**src/rtl/booth_accumulator.sv**
```systemverilog
// rtl/booth_accumulator.sv - frame accumulator for signed 8-bit multiplier products
//
// Purpose: sums acc_len signed products (0 means 16) into a signed ACC_WIDTH
// accumulator. Each product is captured on a rising edge of product_ready.
// The completed sum is held with sum_valid until sum_ack.
// Optional build macro: BOOTH_ACC_SAT_EN. When it is defined, an overflowing add
// saturates to the most positive or most negative value. When it is undefined,
// an overflowing add wraps. The overflow flag is set in both builds.
//
// Ports:
//   clock          rising-edge clock
//   reset_n        asynchronous active-low reset
//   product[7:0]   signed product, valid while product_ready is high
//   product_ready  ready level; its rising edge is a capture event
//   acc_len[3:0]   products per frame, latched at the first capture (0 = 16)
//   clear          synchronous frame abort, highest priority
//   sum_ack        consumer accepts the held sum
//   sum            accumulator value (all states)
//   sum_valid      frame complete, sum held
//   busy           frame in progress
//   overflow       sticky overflow flag for the current frame
//   overrun        one-cycle pulse when a product is dropped while a sum is held
module booth_accumulator #(
    parameter int ACC_WIDTH = 16
) (
    input  logic                 clock,
    input  logic                 reset_n,
    input  logic [7:0]           product,
    input  logic                 product_ready,
    input  logic [3:0]           acc_len,
    input  logic                 clear,
    input  logic                 sum_ack,
    output logic [ACC_WIDTH-1:0] sum,
    output logic                 sum_valid,
    output logic                 busy,
    output logic                 overflow,
    output logic                 overrun
);

    typedef enum logic [1:0] {
        IDLE  = 2'd0,
        ACCUM = 2'd1,
        DONE  = 2'd2
    } state_t;

    localparam logic [ACC_WIDTH-1:0] ACC_MAX = {1'b0, {(ACC_WIDTH-1){1'b1}}};
    localparam logic [ACC_WIDTH-1:0] ACC_MIN = {1'b1, {(ACC_WIDTH-1){1'b0}}};

    state_t                 state_q, state_d;
    logic                   rdy_q;
    logic [ACC_WIDTH-1:0]   acc_q, acc_d;
    logic [4:0]             cnt_q, cnt_d;
    logic [4:0]             len_q, len_d;
    logic                   overflow_q, overflow_d;
    logic                   overrun_q, overrun_d;

    logic                   capture;
    logic                   start;
    logic [4:0]             new_len;
    logic [ACC_WIDTH-1:0]   prod_ext;
    logic [ACC_WIDTH-1:0]   add_raw;
    logic                   add_ovf;
    logic [ACC_WIDTH-1:0]   add_res;

    // A held-high ready produces exactly one capture.
    assign capture  = product_ready & ~rdy_q;
    assign new_len  = (acc_len == 4'd0) ? 5'd16 : {1'b0, acc_len};
    assign prod_ext = {{(ACC_WIDTH-8){product[7]}}, product};
    assign add_raw  = acc_q + prod_ext;
    // Signed overflow: both operands share a sign and the result sign differs.
    assign add_ovf  = (acc_q[ACC_WIDTH-1] == prod_ext[ACC_WIDTH-1]) &&
                      (add_raw[ACC_WIDTH-1] != acc_q[ACC_WIDTH-1]);

`ifdef BOOTH_ACC_SAT_EN
    assign add_res  = add_ovf ? (acc_q[ACC_WIDTH-1] ? ACC_MIN : ACC_MAX) : add_raw;
`else
    assign add_res  = add_raw;
`endif

    always_comb begin
        state_d    = state_q;
        acc_d      = acc_q;
        cnt_d      = cnt_q;
        len_d      = len_q;
        overflow_d = overflow_q;
        overrun_d  = 1'b0;
        start      = 1'b0;

        if (clear) begin
            state_d    = IDLE;
            acc_d      = '0;
            cnt_d      = 5'd0;
            overflow_d = 1'b0;
        end else begin
            case (state_q)
                IDLE: begin
                    start = capture;
                end
                ACCUM: begin
                    if (capture) begin
                        acc_d      = add_res;
                        cnt_d      = cnt_q + 5'd1;
                        overflow_d = overflow_q | add_ovf;
                        if (cnt_q + 5'd1 == len_q) begin
                            state_d = DONE;
                        end
                    end
                end
                DONE: begin
                    if (sum_ack) begin
                        // An ack with a capture in the same cycle starts the next frame.
                        state_d = IDLE;
                        start   = capture;
                    end else if (capture) begin
                        overrun_d = 1'b1;
                    end
                end
                default: begin
                    state_d = IDLE;
                end
            endcase

            if (start) begin
                acc_d      = prod_ext;
                cnt_d      = 5'd1;
                len_d      = new_len;
                overflow_d = 1'b0;
                state_d    = (new_len == 5'd1) ? DONE : ACCUM;
            end
        end
    end

    always_ff @(posedge clock or negedge reset_n) begin
        if (!reset_n) begin
            state_q    <= IDLE;
            rdy_q      <= 1'b1;
            acc_q      <= '0;
            cnt_q      <= 5'd0;
            len_q      <= 5'd0;
            overflow_q <= 1'b0;
            overrun_q  <= 1'b0;
        end else begin
            state_q    <= state_d;
            rdy_q      <= product_ready;
            acc_q      <= acc_d;
            cnt_q      <= cnt_d;
            len_q      <= len_d;
            overflow_q <= overflow_d;
            overrun_q  <= overrun_d;
        end
    end

    assign sum       = acc_q;
    assign sum_valid = (state_q == DONE);
    assign busy      = (state_q == ACCUM);
    assign overflow  = overflow_q;
    assign overrun   = overrun_q;

endmodule

```
**config.mk**
```make
export PLATFORM = ihp-sg13g2
export DESIGN_NAME = booth_accumulator
export DESIGN_NICKNAME = d
export VERILOG_FILES = /design/src/rtl/booth_accumulator.sv
export SDC_FILE = /design/constraint.sdc
export NUM_CORES = 1
export LEC_CHECK = 0
export BUFFER_PORTS_ARGS = -buffer_cell sg13g2_buf_4
export CORE_ASPECT_RATIO = 0.9
export CORE_MARGIN = 25
export CORE_UTILIZATION = 35
export DETAILED_ROUTE_END_ITERATION = 10
export HOLD_SLACK_MARGIN = 0.05
export SLEW_MARGIN = 10
export SYNTH_ARGS = -nofsm -noshare
export SYNTH_HDL_FRONTEND = slang
export SYNTH_SLANG_ARGS = --single-unit
export TNS_END_PERCENT = 1
```
**constraint.sdc**
```tcl
create_clock -name clock -period 1.99 [get_ports clock]
set_clock_uncertainty 0.2 [all_clocks]
set_input_delay 0.398 -clock clock [delete_from_list [all_inputs] [get_ports clock]]
set_output_delay 0.398 -clock clock [all_outputs]
set_load 0.02 [all_outputs]
```
**ihp-sg13g2_excerpts/config.mk**
```make
# Excerpt of ihp-sg13g2/config.mk
# The design's config.mk overrides what is set with ?=.
export DONT_USE_CELLS += \
sg13g2_lgcp_1 \
sg13g2_sighold \
sg13g2_slgcp_1 \
sg13g2_dfrbp_2
export IO_PLACER_V ?= Metal2
export IO_PLACER_H ?= Metal3
export CORE_MARGIN ?= 17.5
export PLACE_DENSITY ?= 0.65
export MIN_ROUTING_LAYER    ?= Metal2
export MAX_ROUTING_LAYER    ?= Metal5
```
**ihp-sg13g2_excerpts/tech.lef**
```lef
# Excerpt of ihp-sg13g2/lef/sg13g2_tech.lef
LAYER Metal1
  TYPE ROUTING ;
  DIRECTION HORIZONTAL ;
  PITCH 0.42 ;
  WIDTH 0.16 ;
END Metal1
LAYER Metal2
  TYPE ROUTING ;
  DIRECTION VERTICAL ;
  PITCH 0.48 ;
  WIDTH 0.20 ;
END Metal2
LAYER Metal3
  TYPE ROUTING ;
  DIRECTION HORIZONTAL ;
  PITCH 0.42 ;
  WIDTH 0.20 ;
END Metal3
LAYER Metal4
  TYPE ROUTING ;
  DIRECTION VERTICAL ;
  PITCH 0.48 ;
  WIDTH 0.20 ;
END Metal4
LAYER Metal5
  TYPE ROUTING ;
  DIRECTION HORIZONTAL ;
  PITCH 0.42 ;
  WIDTH 0.20 ;
END Metal5
# Excerpt of ihp-sg13g2/lef/sg13g2_stdcell.lef
SITE CoreSite
  CLASS CORE ;
  SIZE 0.48 BY 3.78 ;
END CoreSite
```
**ihp-sg13g2_excerpts/setRC.tcl**
```tcl
# Excerpt of ihp-sg13g2/setRC.tcl
# Resistance in kohm and capacitance in pF, per um of wire. Final timing uses extracted values instead.
set_layer_rc -layer Metal2 -resistance 2.53519E-03 -capacitance 1.69121E-04
set_layer_rc -layer Metal3 -resistance 1.54329E-03 -capacitance 1.82832E-04
set_layer_rc -layer Metal4 -resistance 6.31424E-04 -capacitance 1.66454E-04
set_layer_rc -layer Metal5 -resistance 6.84051E-04 -capacitance 8.57431E-05
set_wire_rc -signal -resistance 2.07259E-03 -capacitance 1.73072E-04
set_wire_rc -clock -resistance 2.48603E-03 -capacitance 1.44812E-04
```
**ihp-sg13g2_excerpts/cells.lib**
```liberty
/* An excerpt, not the whole library; the values are those that the flow read. Cells: for some kinds
   of gate, the type with the most total area after synthesis of run 1. It also covers part of the
   worst setup path after layout of run 1. Delay tables are given for some arcs of that path, cut to
   the rows and columns near its slews and loads. Where several tables fit an arc's edges, the
   slowest sets its delay; tables that set no delay on this path are left out. Other cells,
   attributes and tables are omitted. */
/* ihp-sg13g2/lib/sg13g2_stdcell_typ_1p20V_25C.lib */
library (sg13g2_stdcell_typ_1p20V_25C) {
  delay_model : table_lookup;
  capacitive_load_unit (1,pf);
  leakage_power_unit : "1pW";
  time_unit : "1ns";
  voltage_unit : "1V";
  nom_temperature : 25;
  nom_voltage : 1.2;
  operating_conditions (sg13g2_stdcell_typ_1p20V_25C) {
    process : 1;
    temperature : 25;
    voltage : 1.2;
  }
  lu_table_template (TIMING_DELAY_7x7ds1) {
    variable_1 : input_net_transition;
    variable_2 : total_output_net_capacitance;
  }
  cell (sg13g2_a221oi_1) {
    area : 14.5152;
    pin (Y) {
      direction : "output";
      function : "!((A1*A2)+(B1*B2)+C1)";
      timing () {
        related_pin : "B1";
        timing_sense : negative_unate;
        timing_type : combinational;
        when : "(A1 * !A2 * B2 * !C1)";
        cell_rise (TIMING_DELAY_7x7ds1) {
          index_1 ("0.0966, 0.174");
          index_2 ("0.001, 0.0234");
          values ( \
            "0.122105, 0.32595", \
            "0.141586, 0.351917" \
          );
        }
      }
      timing () {
        related_pin : "C1";
        timing_sense : negative_unate;
        timing_type : combinational;
        when : "(!A1 * !A2 * B1 * !B2)";
        cell_fall (TIMING_DELAY_7x7ds1) {
          index_1 ("0.0186, 0.0966");
          index_2 ("0.001, 0.0234");
          values ( \
            "0.0251661, 0.0766591", \
            "0.0502462, 0.123242" \
          );
        }
      }
    }
    pin (A1) {
      direction : "input";
      capacitance : 0.00296655;
      rise_capacitance : 0.00294125;
      fall_capacitance : 0.00299185;
    }
    pin (A2) {
      direction : "input";
      capacitance : 0.00300247;
      rise_capacitance : 0.00305076;
      fall_capacitance : 0.00295419;
    }
    pin (B1) {
      direction : "input";
      capacitance : 0.00292453;
      rise_capacitance : 0.00291621;
      fall_capacitance : 0.00293285;
    }
    pin (B2) {
      direction : "input";
      capacitance : 0.00302059;
      rise_capacitance : 0.00308525;
      fall_capacitance : 0.00295594;
    }
    pin (C1) {
      direction : "input";
      capacitance : 0.0028559;
      rise_capacitance : 0.00293337;
      fall_capacitance : 0.00277843;
    }
  }
  cell (sg13g2_and3_1) {
    area : 12.7008;
    pin (X) {
      direction : "output";
      function : "(A*B*C)";
      timing () {
        related_pin : "B";
        timing_sense : positive_unate;
        timing_type : combinational;
        cell_rise (TIMING_DELAY_7x7ds1) {
          index_1 ("0.174, 0.3294");
          index_2 ("0.001, 0.0234");
          values ( \
            "0.152556, 0.230409", \
            "0.186527, 0.267492" \
          );
        }
      }
    }
    pin (A) {
      direction : "input";
      capacitance : 0.00253572;
      rise_capacitance : 0.0025286;
      fall_capacitance : 0.00254283;
    }
    pin (B) {
      direction : "input";
      capacitance : 0.00251441;
      rise_capacitance : 0.00255653;
      fall_capacitance : 0.00247229;
    }
    pin (C) {
      direction : "input";
      capacitance : 0.00252248;
      rise_capacitance : 0.00257661;
      fall_capacitance : 0.00246835;
    }
  }
  cell (sg13g2_buf_2) {
    area : 9.072;
    pin (X) {
      direction : "output";
      function : "A";
      timing () {
        related_pin : "A";
        timing_sense : positive_unate;
        timing_type : combinational;
        cell_fall (TIMING_DELAY_7x7ds1) {
          index_1 ("0.0966, 0.174");
          index_2 ("0.0468, 0.078, 0.1296");
          values ( \
            "0.160149, 0.195372, 0.252816", \
            "0.185907, 0.221283, 0.278717" \
          );
        }
      }
    }
    pin (A) {
      direction : "input";
      capacitance : 0.00261926;
      rise_capacitance : 0.002663;
      fall_capacitance : 0.00257552;
    }
  }
  cell (sg13g2_dfrbpq_1) {
    area : 48.9888;
    cell_leakage_power : 510.516;
    pin (Q) {
      direction : "output";
      function : "IQ";
      timing () {
        related_pin : "CLK";
        timing_sense : non_unate;
        timing_type : rising_edge;
        cell_rise (TIMING_DELAY_7x7ds1) {
          index_1 ("0.0186, 0.0966");
          index_2 ("0.0234, 0.039");
          values ( \
            "0.221556, 0.264872", \
            "0.259702, 0.303134" \
          );
        }
      }
    }
    pin (CLK) {
      direction : "input";
      capacitance : 0.00276968;
      rise_capacitance : 0.00296935;
      fall_capacitance : 0.00253673;
    }
    pin (D) {
      direction : "input";
      capacitance : 0.00141962;
      rise_capacitance : 0.00140953;
      fall_capacitance : 0.00142972;
    }
    pin (RESET_B) {
      direction : "input";
      capacitance : 0.00508666;
      rise_capacitance : 0.00509659;
      fall_capacitance : 0.00507838;
    }
    ff (IQ,IQN) {
      clear : "RESET_B'";
      clocked_on : "CLK";
      next_state : "D";
    }
  }
  cell (sg13g2_nand3_1) {
    area : 9.072;
    pin (Y) {
      direction : "output";
      function : "!(A*B*C)";
      timing () {
        related_pin : "C";
        timing_sense : negative_unate;
        timing_type : combinational;
        cell_fall (TIMING_DELAY_7x7ds1) {
          index_1 ("0.0186, 0.0966, 0.174");
          index_2 ("0.001, 0.0234");
          values ( \
            "0.0571511, 0.192513", \
            "0.0828929, 0.223763", \
            "0.099889, 0.250183" \
          );
        }
      }
    }
    pin (A) {
      direction : "input";
      capacitance : 0.00287977;
      rise_capacitance : 0.00291574;
      fall_capacitance : 0.0028438;
    }
    pin (B) {
      direction : "input";
      capacitance : 0.00300949;
      rise_capacitance : 0.00311491;
      fall_capacitance : 0.00290407;
    }
    pin (C) {
      direction : "input";
      capacitance : 0.00297917;
      rise_capacitance : 0.00310025;
      fall_capacitance : 0.00285809;
    }
  }
  cell (sg13g2_nor2_1) {
    area : 7.2576;
    cell_leakage_power : 82.9235;
    pin (Y) {
      direction : "output";
      function : "!(A+B)";
      timing () {
        related_pin : "B";
        timing_sense : negative_unate;
        timing_type : combinational;
        cell_fall (TIMING_DELAY_7x7ds1) {
          index_1 ("0.174, 0.3294, 0.6408");
          index_2 ("0.001, 0.0234, 0.039");
          values ( \
            "0.0545436, 0.154157, 0.198188", \
            "0.0688692, 0.205559, 0.262306", \
            "0.0873237, 0.280785, 0.358076" \
          );
        }
      }
    }
    pin (A) {
      direction : "input";
      capacitance : 0.00304068;
      rise_capacitance : 0.00301218;
      fall_capacitance : 0.00306918;
    }
    pin (B) {
      direction : "input";
      capacitance : 0.00291906;
      rise_capacitance : 0.00299277;
      fall_capacitance : 0.00284534;
    }
  }
  cell (sg13g2_o21ai_1) {
    area : 9.072;
    cell_leakage_power : 126.64;
    pin (Y) {
      direction : "output";
      function : "!((A1+A2)*B1)";
    }
    pin (A1) {
      direction : "input";
      capacitance : 0.00337155;
      rise_capacitance : 0.00346418;
      fall_capacitance : 0.00327892;
    }
    pin (A2) {
      direction : "input";
      capacitance : 0.0033406;
      rise_capacitance : 0.00352754;
      fall_capacitance : 0.00315366;
    }
    pin (B1) {
      direction : "input";
      capacitance : 0.00320963;
      rise_capacitance : 0.00329962;
      fall_capacitance : 0.00311964;
    }
  }
}
```
Cells and area after synthesis of run 1, for the excerpt's cell types
Instances and area
  dfrbpq_1: number 31, total area 1518.7 µm²
  o21ai_1: number 35, total area 317.5 µm²
  nor2_1: number 41, total area 297.6 µm²
  nand3_1: number 22, total area 199.6 µm²
  a221oi_1: number 12, total area 174.2 µm²
  and3_1: number 10, total area 127.0 µm²
  buf_2: number 4, total area 36.3 µm²
  other types (23): number 220, total area 2220.6 µm²
  total: number 375, total area 4891.4 µm²

Slew, load and delay along the final worst setup path of run 1
Extracted parasitics: loads include the wires, and delays are computed at the effective capacitance, not at the whole load.
Launch
  path type: flip-flop to flip-flop
  launch clock arrival: 0.2252 ns
Arcs
  dfrbpq_1: pins CLK->Q, transitions rise->rise, wire delay to the input 0.0000 ns, input transition 0.0413 ns, fanout 7, load capacitance 0.0288 pF, cell delay 0.2474 ns, arrival at the output 0.4726 ns
  nand3_1: pins C->Y, transitions rise->fall, wire delay to the input 0.0003 ns, input transition 0.1224 ns, fanout 4, load capacitance 0.0157 pF, cell delay 0.1832 ns, arrival at the output 0.6562 ns
  a221oi_1: pins B1->Y, transitions fall->rise, wire delay to the input 0.0001 ns, input transition 0.1602 ns, fanout 2, load capacitance 0.0098 pF, cell delay 0.2207 ns, arrival at the output 0.8770 ns
  and3_1: pins B->X, transitions rise->rise, wire delay to the input 0.0002 ns, input transition 0.1859 ns, fanout 1, load capacitance 0.0051 pF, cell delay 0.1695 ns, arrival at the output 1.0466 ns
  a221oi_1: pins C1->Y, transitions rise->fall, wire delay to the input 0.0000 ns, input transition 0.0423 ns, fanout 1, load capacitance 0.0057 pF, cell delay 0.0449 ns, arrival at the output 1.0916 ns
  buf_2: pins A->X, transitions fall->fall, wire delay to the input 0.0000 ns, input transition 0.1012 ns, fanout 8, load capacitance 0.0497 pF, cell delay 0.1636 ns, arrival at the output 1.2553 ns
  a221oi_1: pins A2->Y, transitions fall->rise, wire delay to the input 0.0020 ns, input transition 0.0854 ns, fanout 2, load capacitance 0.0105 pF, cell delay 0.2296 ns, arrival at the output 1.4869 ns
  nor2_1: pins B->Y, transitions rise->fall, wire delay to the input 0.0001 ns, input transition 0.1959 ns, fanout 1, load capacitance 0.0053 pF, cell delay 0.0765 ns, arrival at the output 1.5635 ns
  a221oi_1: pins A2->Y, transitions fall->rise, wire delay to the input 0.0000 ns, input transition 0.0531 ns, fanout 1, load capacitance 0.0023 pF, cell delay 0.1437 ns, arrival at the output 1.7073 ns
At the end point
  arrival: 1.7073 ns
  required time: 1.8778 ns
  slack: 0.1705 ns

==> flow_summary_export.csv, run 1 <==
group,metric,value,unit
setup_path,cp-end-kind,"register",
global_route,grt-ovfl-total,0,
cells_and_area,stdcell_count,447,
global_route,antenna_found_initial,0,
setup_path,critPathKind,"reg2reg",
pwr,peakVddDrop,3.59,mV
pwr,combPwrFrac,0.249,
placement,dp.cells,437,
clocking,cts_inserted_buffers,9,
outcome,status,"finished clean",
floorplanning,start_util,0.360,
cells_and_area,syn2layout_area_growth,16.2,%
timing,timing.setup.tns,0,ns
setup_path,path_max_fanout,8,
synthesis,yosys_warnings,1,
worst_hold_path,min_path_type,"in2reg",
setup_path,cp-start-kind,"register",
synthesis,ys_seq_area_frac,0.310,
synthesis,syn-instance-count,375,
floorplanning,dieWidth,175,um
clocking,clkTransAtPathRegs,0.04,ns
setup_path,crit_chain,"nand3_1, a221oi_1, and3_1, a221oi_1, buf_2, a221oi_1, nor2_1, a221oi_1",
detailed_routing,metal3WireLength,5.71,mm
pwr,netSwitchingPower,450,uW
cells_and_area,fillers,869,
synthesis,syn_avg_cell_area,13.0,sq um
pwr,p_total,1.72,mW
timing,min_period,1.82,ns
synthesis,synth_comb_area_leader,"simple AND/OR/NAND/NOR gates",
flow_run,cap_violations,0,
global_route,grt_pass1_vias,2976,
detailed_routing,drtIter0Drc,255,
synthesis,synth.area.mux_share,0.0378,
clocking,postCtsSetupBuffers,0,
pwr,leakage,517,nW
global_route,grt_max_degree,9,
floorplanning,rows,29,
cells_and_area,seqCellArea,1520,sq um
timing,slew_violations,0,
synthesis,synthXorXnorAreaFrac,0.0297,
cells_and_area,mostFrequentLayoutCells,"45 x buf_4, 41 x nor2_1, 41 x buf_1",
timing,fmax,550,MHz
detailed_routing,wl,12.2,mm
setup_path,crit_required,1.88,ns
setup_path,cp_common_cell,"a221oi_1",
placement,gp_congestion,0.511,
timing,hold_viol,0,
timing,timing.hold.ws,0.0962,ns
detailed_routing,wl_per_cell,27.3,um
pwr,power.density,303,nW/um^2
timing,fin_crit_sh,0.914,
detailed_routing,drc,0,
clocking,root_buffer,"buf_4",
detailed_routing,wl_metal2,5.90,mm
cells_and_area,multiInputGateArea,3040,sq um
setup_path,critPathSlowestCell,"dfrbpq_1",
pwr,internal-power,1.27,mW
cells_and_area,drive_gt1_frac,0.123,
detailed_routing,via_count,2955,
detailed_routing,detail_route.vias_per_cell,6.61,
floorplanning,num_tap_cells,0,
cells_and_area,nets,465,
pwr,p_seq_frac,0.558,
synthesis,synth_compound_area_frac,0.215,
synthesis,syn_area,4890,sq um
timing,worst_slew_pin_slew,0.255,ns
synthesis,synth_cell_types,30,
clocking,cts.sinks,31,
floorplanning,die-area,28300,sq um
setup_path,worst_path_largest_cell_delay,0.25,ns
clocking,h-tree-depth,3,
global_route,grt_pass1_wl,19.1,mm
timing,relSlewSlack,0.898,
synthesis,synth_nets,392,
timing,setup_violations,0,
setup_path,arrival,1.71,ns
detailed_routing,top_layer,"Metal4",
floorplanning,ioPinCount,37,
cells_and_area,final_common_cell,"buf_4",
global_route,track_usage,0.0583,
cells_and_area,num_antenna_cells,0,
placement,portBuffers,36,
detailed_routing,drt_first_pass_iters,4,
pwr,switching_share,0.261,
synthesis,synthFlopType,"dfrbpq_1",
floorplanning,fp.dieH,162,um
clocking,cts_tree,"built",
clocking,cts_hold_buf,0,
placement,place_hpwl,9.61,mm
floorplanning,coreArea,13600,sq um
synthesis,synth_simple_gate_area_frac,0.340,
synthesis,synth-seq-cells,31,
detailed_routing,metal4_length,578,um
timing,drv_fanout,0,
timing,rsz0062_at_grt,"no",
clocking,ctsLongestPathBuffers,2,
clocking,clk_latency,0.23,ns
pwr,pwr-share-clk,0.193,
detailed_routing,drtAntennaViolNets,0,
-- cell type report --
class                      count  share of cell area
multi-input combinational    303               0.535
clock inverter                 1            0.000957
clock buffer                   9              0.0230
sequential                    31               0.267
inverter                      19              0.0182
timing repair buffer          84               0.155
-- power by group through the flow --
stage               logic [mW]  clock network [mW]  registers, mW
finish                   0.430               0.332          0.962
global route             0.472               0.368          0.968
floorplan                0.262                   0          0.974
CTS                      0.427               0.341          0.962
global placement         0.417                   0          0.971
detailed placement       0.424                   0          0.971
-- worst max-delay path: cells and delay by family, from the launching register on --
kind / cells / cell delay (ns)
AND/OR/NAND/NOR: 3 / 0.43
buffers and inverters: 1 / 0.16
flip-flops: 1 / 0.25
AO/OA/AOI/OAI: 4 / 0.63
-- repair_timing --
action,CTS,global route
hold endpoints to repair,0,0
setup endpoints to repair,0,3
resized for setup,0,1
-- final timing paths --
kind	start	endpoint	slack, ns	cells past startpoint
worst max-delay path	sum[0]	sum[10]	0.17	8
worst min-delay path	product_ready	rdy_q	0.1	2
worst min register to register	overflow	overflow	0.1	2
max in group asynchronous	reset_n	sum[2]	0.94	3
worst max register to register	sum[0]	sum[10]	0.17	8
min in group asynchronous	reset_n	sum[9]	0.19	1
-- registers in the layout (all words and copies together) (netlist names) --
register  cells
sum          16
cnt_q         5
len_q         5
state_q       2
overflow      1
overrun       1
rdy_q         1
-- routing by layer --
metal   GRT usage  up-vias
Metal5          0        -
Metal4    0.00159        0
Metal3     0.0985       77
Metal2      0.138     1364
Metal1          -     1514
-- synthesized netlist by cell type (9+ instances only) --
cell type | n | area, sq um
and3_1 | 10 | 127
nor3_1 | 17 | 154
or2_1 | 9 | 81.6
nand2b_1 | 11 | 99.8
a21o_1 | 16 | 203
nand2_1 | 25 | 181
buf_1 | 10 | 72.6
dfrbpq_1 | 31 | 1520
nor2_1 | 41 | 298
and2_1 | 11 | 99.8
a21oi_1 | 31 | 281
nand3_1 | 22 | 200
o21ai_1 | 35 | 318
inv_1 | 19 | 103
a221oi_1 | 12 | 174
-- per-stage QoR --
stage	setup WS, ns	util	cell area (sq um)
after floorplan	0.165	-	4890
after global placement	0.0301	0.409	5550
after detailed placement	-0.0320	0.409	5550
after CTS	0.168	0.419	5680
after global routing	0.0154	0.419	5690
final	0.170	0.419	5690
-- cell families (layout without fill, tap and decap cells) --
logic type,after synthesis,after routing
AND/OR/NAND/NOR,182,182
AO/OA/AOI/OAI,101,101
buffers and inverters,41,113
flip-flops,31,31
XOR/XNOR,10,10
multiplexers,10,10
(Power assumes the default switching activity.)
==> run 2, diff against run 1 <==
- CAP_MARGIN: default -> 15
- CORE_ASPECT_RATIO: 0.9 -> 0.75
==> flow_summary_export.csv, run 2 (synthesized netlist as in run 1, its figures left out) <==
group,metric,value,unit
detailed_routing,drt_first_pass_iters,4,
setup_path,critPathSlowestCell,"dfrbpq_1",
global_route,grt_util_metal2,0.130,
cells_and_area,syn2layout_area_growth,19.9,%
outcome,status,"finished clean",
timing,worst_slew_pin_slew,0.382,ns
global_route,track_usage,0.0586,
global_route,grt_busiest_layer,"Metal2",
pwr,leakage,492,nW
timing,fmax,560,MHz
timing,rsz0062_at_grt,"no",
detailed_routing,wl_per_cell,26.3,um
cells_and_area,largest_reg_flops,16,
global_route,use_metal4,0,
worst_hold_path,min_path_type,"reg2reg",
clocking,cts_resized,0,
clocking,ctsLongestPathBuffers,2,
timing,min_period,1.79,ns
detailed_routing,drtIter0Drc,204,
setup_path,worst_path_largest_cell_delay,0.23,ns
setup_path,crit_required,1.89,ns
setup_path,path_max_fanout,8,
clocking,cts.sinks,31,
detailed_routing,detail_route.vias_per_cell,6.39,
clocking,cts_tree,"built",
cells_and_area,fin_util,0.439,
floorplanning,num_tap_cells,0,
clocking,postCtsSetupBuffers,0,
cells_and_area,final_common_cell,"buf_1",
clocking,cts_hold_buf,0,
detailed_routing,wl,12.3,mm
clocking,clkTransAtPathRegs,0.04,ns
global_route,grt-ovfl-total,0,
placement,gp_congestion,0.491,
floorplanning,fp.dieH,152,um
global_route,antenna_found_initial,0,
floorplanning,coreArea,13400,sq um
floorplanning,rows,26,
cells_and_area,nets,485,
timing,hold_viol,0,
cells_and_area,drive_gt1_frac,0.128,
pwr,peakVddDrop,2.39,mV
floorplanning,dieWidth,187,um
timing,relSlewSlack,0.848,
timing,timing.setup.tns,0,ns
detailed_routing,drtAntennaViolNets,0,
cells_and_area,mostFrequentLayoutCells,"56 x buf_1, 47 x buf_4, 41 x nor2_1",
floorplanning,start_util,0.366,
setup_path,arrival,1.69,ns
placement,portBuffers,36,
setup_path,cp-end-kind,"register",
timing,fin_crit_sh,0.898,
timing,slew_violations,0,
setup_path,crit_chain,"a21oi_1, a221oi_1, buf_2, buf_1, o21ai_1, nand3b_1, buf_8, buf_1, a21o_1, a221oi_1, a21oi_1",
floorplanning,die-area,28400,sq um
global_route,globalRoutemetal3Util,0.106,
timing,setup_violations,0,
cells_and_area,fillers,846,
pwr,power.density,297,nW/um^2
global_route,grt_pass1_wl,19.3,mm
cells_and_area,num_antenna_cells,0,
flow_run,cap_violations,0,
global_route,grt_pass1_vias,3014,
setup_path,crit_family,"compound AO/OA/AOI/OAI gates",
clocking,root_buffer,"buf_4",
global_route,grt_max_degree,9,
detailed_routing,via_count,2985,
clocking,h-tree-depth,3,
setup_path,critPathKind,"reg2reg",
detailed_routing,drc,0,
setup_path,r2r_cells,11,
setup_path,cp-start-kind,"register",
worst_hold_path,whs_path_depth,2,
placement,place_hpwl,9.82,mm
timing,drv_fanout,0,
floorplanning,ioPinCount,37,
setup_path,crit_cells,11,
setup_path,cp_num_buf_inv,4,
clocking,cts_inserted_buffers,9,
clocking,clk_latency,0.23,ns
-- run 2: changes by cell type in the layout (fill, tap and decap cells not counted) --
cell   change
buf_1     +15
buf_2      +2
buf_4      +2
buf_8      +1
-- run 2: stage by stage --
step           hold slack (ns)  total power [mW]  std cells  setup slack (ns)  area (sq um)
2_1_floorplan            0.107              1.24        375             0.165          4890
3_3_place_gp            0.0930              1.40        457            0.0540          5730
3_5_place_dp            0.0966              1.42        457            0.0265          5730
4_1_cts                 0.0992              1.75        467             0.220          5870
5_1_grt                 0.0959              1.83        467            0.0149          5870
6_report                0.0989              1.74        467             0.204          5870
-- run 2: cell type report --
cell class	instances	area [sq um]	area share
inverters	19	103	0.0176
clock inverters	1	5.44	0.000928
flip-flops and latches	31	1520	0.259
repair buffers	104	1060	0.181
clock buffers	9	131	0.0223
multi-input cells	303	3040	0.519
-- run 2: routing by layer --
layer | vias to the layer above | wire length, um | part of all wire
Metal2 | 1347 | 5740 | 0.47
Metal5 | - | 10 | 0.00082
Metal1 | 1554 | - | -
Metal4 | 4 | 416 | 0.034
Metal3 | 80 | 6100 | 0.50
-- run 2: final timing paths --
path	from	end	slack, ns
min in group asynchronous	reset_n	overrun	0.16
max in group asynchronous	reset_n	len_q[4]	0.92
setup reg to reg	sum[1]	sum[6]	0.20
hold / removal	overflow	overflow	0.1
hold reg to reg	overflow	overflow	0.1
setup / recovery	sum[1]	sum[6]	0.20
-- run 2: tightest hold or removal path, stage by stage (launching register included) --
cell and delay, ns:
dfrbpq_1 0.19, nand2_1 0.04, o21ai_1 0.04
-- run 2: power breakdown --
group          switching [mW]  internal, mW  total, mW
sequential             0.0464         0.916      0.962
clock                   0.163         0.167      0.330
combinational           0.244         0.204      0.448
==> run 3, diff against run 2 <==
- CTS_CLUSTER_SIZE: default -> 7
- PLACE_DENSITY: default -> 0.57
==> flow_summary_export.csv, run 3 (synthesized netlist as in run 1, its figures left out) <==
group,metric,value,unit
detailed_routing,detail_route.vias_per_cell,6.62,
placement,portBuffers,36,
global_route,grt_busiest_layer,"Metal2",
global_route,grt_max_degree,9,
floorplanning,rows,26,
placement,gp_congestion,0.484,
pwr,leakage,492,nW
worst_hold_path,min_path_type,"in2reg",
setup_path,cp-end-kind,"register",
floorplanning,die-area,28400,sq um
detailed_routing,wl_per_cell,27.1,um
detailed_routing,drtAntennaViolNets,0,
pwr,internal-power,1.28,mW
flow_run,cap_violations,0,
detailed_routing,via_count,3013,
pwr,peakVddDrop,4.03,mV
global_route,use_metal4,0,
clocking,h-tree-depth,3,
detailed_routing,drc,0,
pwr,combPwrFrac,0.253,
pwr,switching_share,0.260,
clocking,clkTransAtPathRegs,0.04,ns
clocking,cts.sinks,31,
pwr,pwr-share-clk,0.191,
cells_and_area,drive_gt1_frac,0.125,
cells_and_area,fillers,875,
global_route,track_usage,0.0586,
timing,drv_fanout,0,
setup_path,cp-start-kind,"register",
detailed_routing,metal3WireLength,6.40,mm
cells_and_area,mostFrequentLayoutCells,"47 x buf_4, 47 x buf_1, 41 x nor2_1",
timing,fmax,540,MHz
clocking,cts_tree,"built",
timing,fin_ws,0.140,ns
detailed_routing,wl,12.3,mm
detailed_routing,metal4_length,265,um
floorplanning,fp.dieH,152,um
timing,timing.setup.tns,0,ns
clocking,clk_latency,0.23,ns
pwr,p_seq_frac,0.556,
timing,hold_viol,0,
pwr,p_total,1.73,mW
clocking,cts_inserted_buffers,9,
timing,fin_crit_sh,0.930,
global_route,grt-ovfl-total,0,
floorplanning,num_tap_cells,0,
clocking,cts_resized,0,
outcome,status,"finished clean",
detailed_routing,drt_first_pass_iters,4,
placement,place_ws,0.0160,ns
clocking,ctsLongestPathBuffers,2,
setup_path,critPathKind,"reg2reg",
cells_and_area,nets,473,
pwr,netSwitchingPower,449,uW
global_route,grt_pass1_vias,3020,
global_route,antenna_found_initial,0,
cells_and_area,syn2layout_area_growth,18.3,%
floorplanning,coreArea,13400,sq um
timing,rsz0062_at_grt,"no",
global_route,globalRoutemetal3Util,0.111,
detailed_routing,wl_metal2,5.65,mm
cells_and_area,largest_reg_flops,16,
timing,relSlewSlack,0.906,
placement,place_hpwl,9.77,mm
cells_and_area,design_area,5790,sq um
setup_path,arrival,1.72,ns
cells_and_area,fin_util,0.434,
timing,setup_violations,0,
setup_path,crit_required,1.86,ns
timing,slew_violations,0,
timing,min_period,1.85,ns
floorplanning,ioPinCount,37,
floorplanning,dieWidth,187,um
detailed_routing,drtIter0Drc,198,
global_route,grt_pass1_wl,19.4,mm
cells_and_area,num_antenna_cells,0,
global_route,grt_util_metal2,0.125,
placement,placed_area,5640,sq um
setup_path,path_max_fanout,8,
pwr,power.density,298,nW/um^2
timing,worst_slew_pin_slew,0.235,ns
clocking,root_buffer,"buf_4",
floorplanning,start_util,0.366,
-- run 3: changes by cell type in the layout (fill, tap and decap cells not counted), sizes merged --
| cell | change |
|---|---|
| buf | -12 |
-- run 3: power by group through the flow --
stage / registers [mW] / logic (mW) / clock network [mW]
after floorplan: 0.974 / 0.262 / 0
after global placement: 0.969 / 0.430 / 0
after detailed placement: 0.970 / 0.429 / 0
after CTS: 0.960 / 0.432 / 0.337
after global routing: 0.968 / 0.481 / 0.365
final: 0.960 / 0.436 / 0.329
-- run 3: final cells by class --
| class | count | area [sq um] | share of cell area |
|---|---|---|---|
| Timing Repair Buffer | 92 | 985 | 0.170 |
| Clock inverter | 1 | 5.44 | 0.000940 |
| Sequential cell | 31 | 1520 | 0.262 |
| Clock buffer | 9 | 131 | 0.0226 |
| Multi-Input combinational cell | 303 | 3040 | 0.526 |
| Inverter | 19 | 103 | 0.0179 |
-- run 3: stage by stage --
step | hold slack, ns | cells
2_1_floorplan | 0.107 | 375
3_3_place_gp | 0.0926 | 443
3_5_place_dp | 0.0916 | 443
4_1_cts | 0.0872 | 453
5_1_grt | 0.0756 | 455
6_report | 0.102 | 455
-- run 3: repair_timing --
action | in CTS | in global routing
setup buffers | 0 | 2
hold buffers | 0 | 0
setup endpoints to repair | 0 | 1
-- run 3: layer usage --
metal	vias up	share of wire
Metal1	1534	-
Metal2	1404	0.46
Metal3	75	0.52
Metal4	0	0.022
Metal5	-	0
-- run 3: critical path, cell delays in order, from the launching register on --
cell	delay [ns]
dfrbpq_1	0.25
nand3_1	0.18
a221oi_1	0.20
buf_2	0.17
o21ai_1	0.09
nand3b_1	0.08
buf_2	0.11
a21oi_1	0.11
and3_1	0.12
nor4_1	0.18
-- run 3: worst paths after layout --
check | from | end | cells after the start | slack [ns]
worst max-delay path | sum[0] | sum[14] | 9 | 0.14
worst min-delay path | product_ready | rdy_q | 2 | 0.10
worst max register to register | sum[0] | sum[14] | 9 | 0.14
worst min register to register | overflow | overflow | 2 | 0.10
max in group asynchronous | reset_n | cnt_q[4] | 3 | 0.90
min in group asynchronous | reset_n | sum[13] | 1 | 0.19
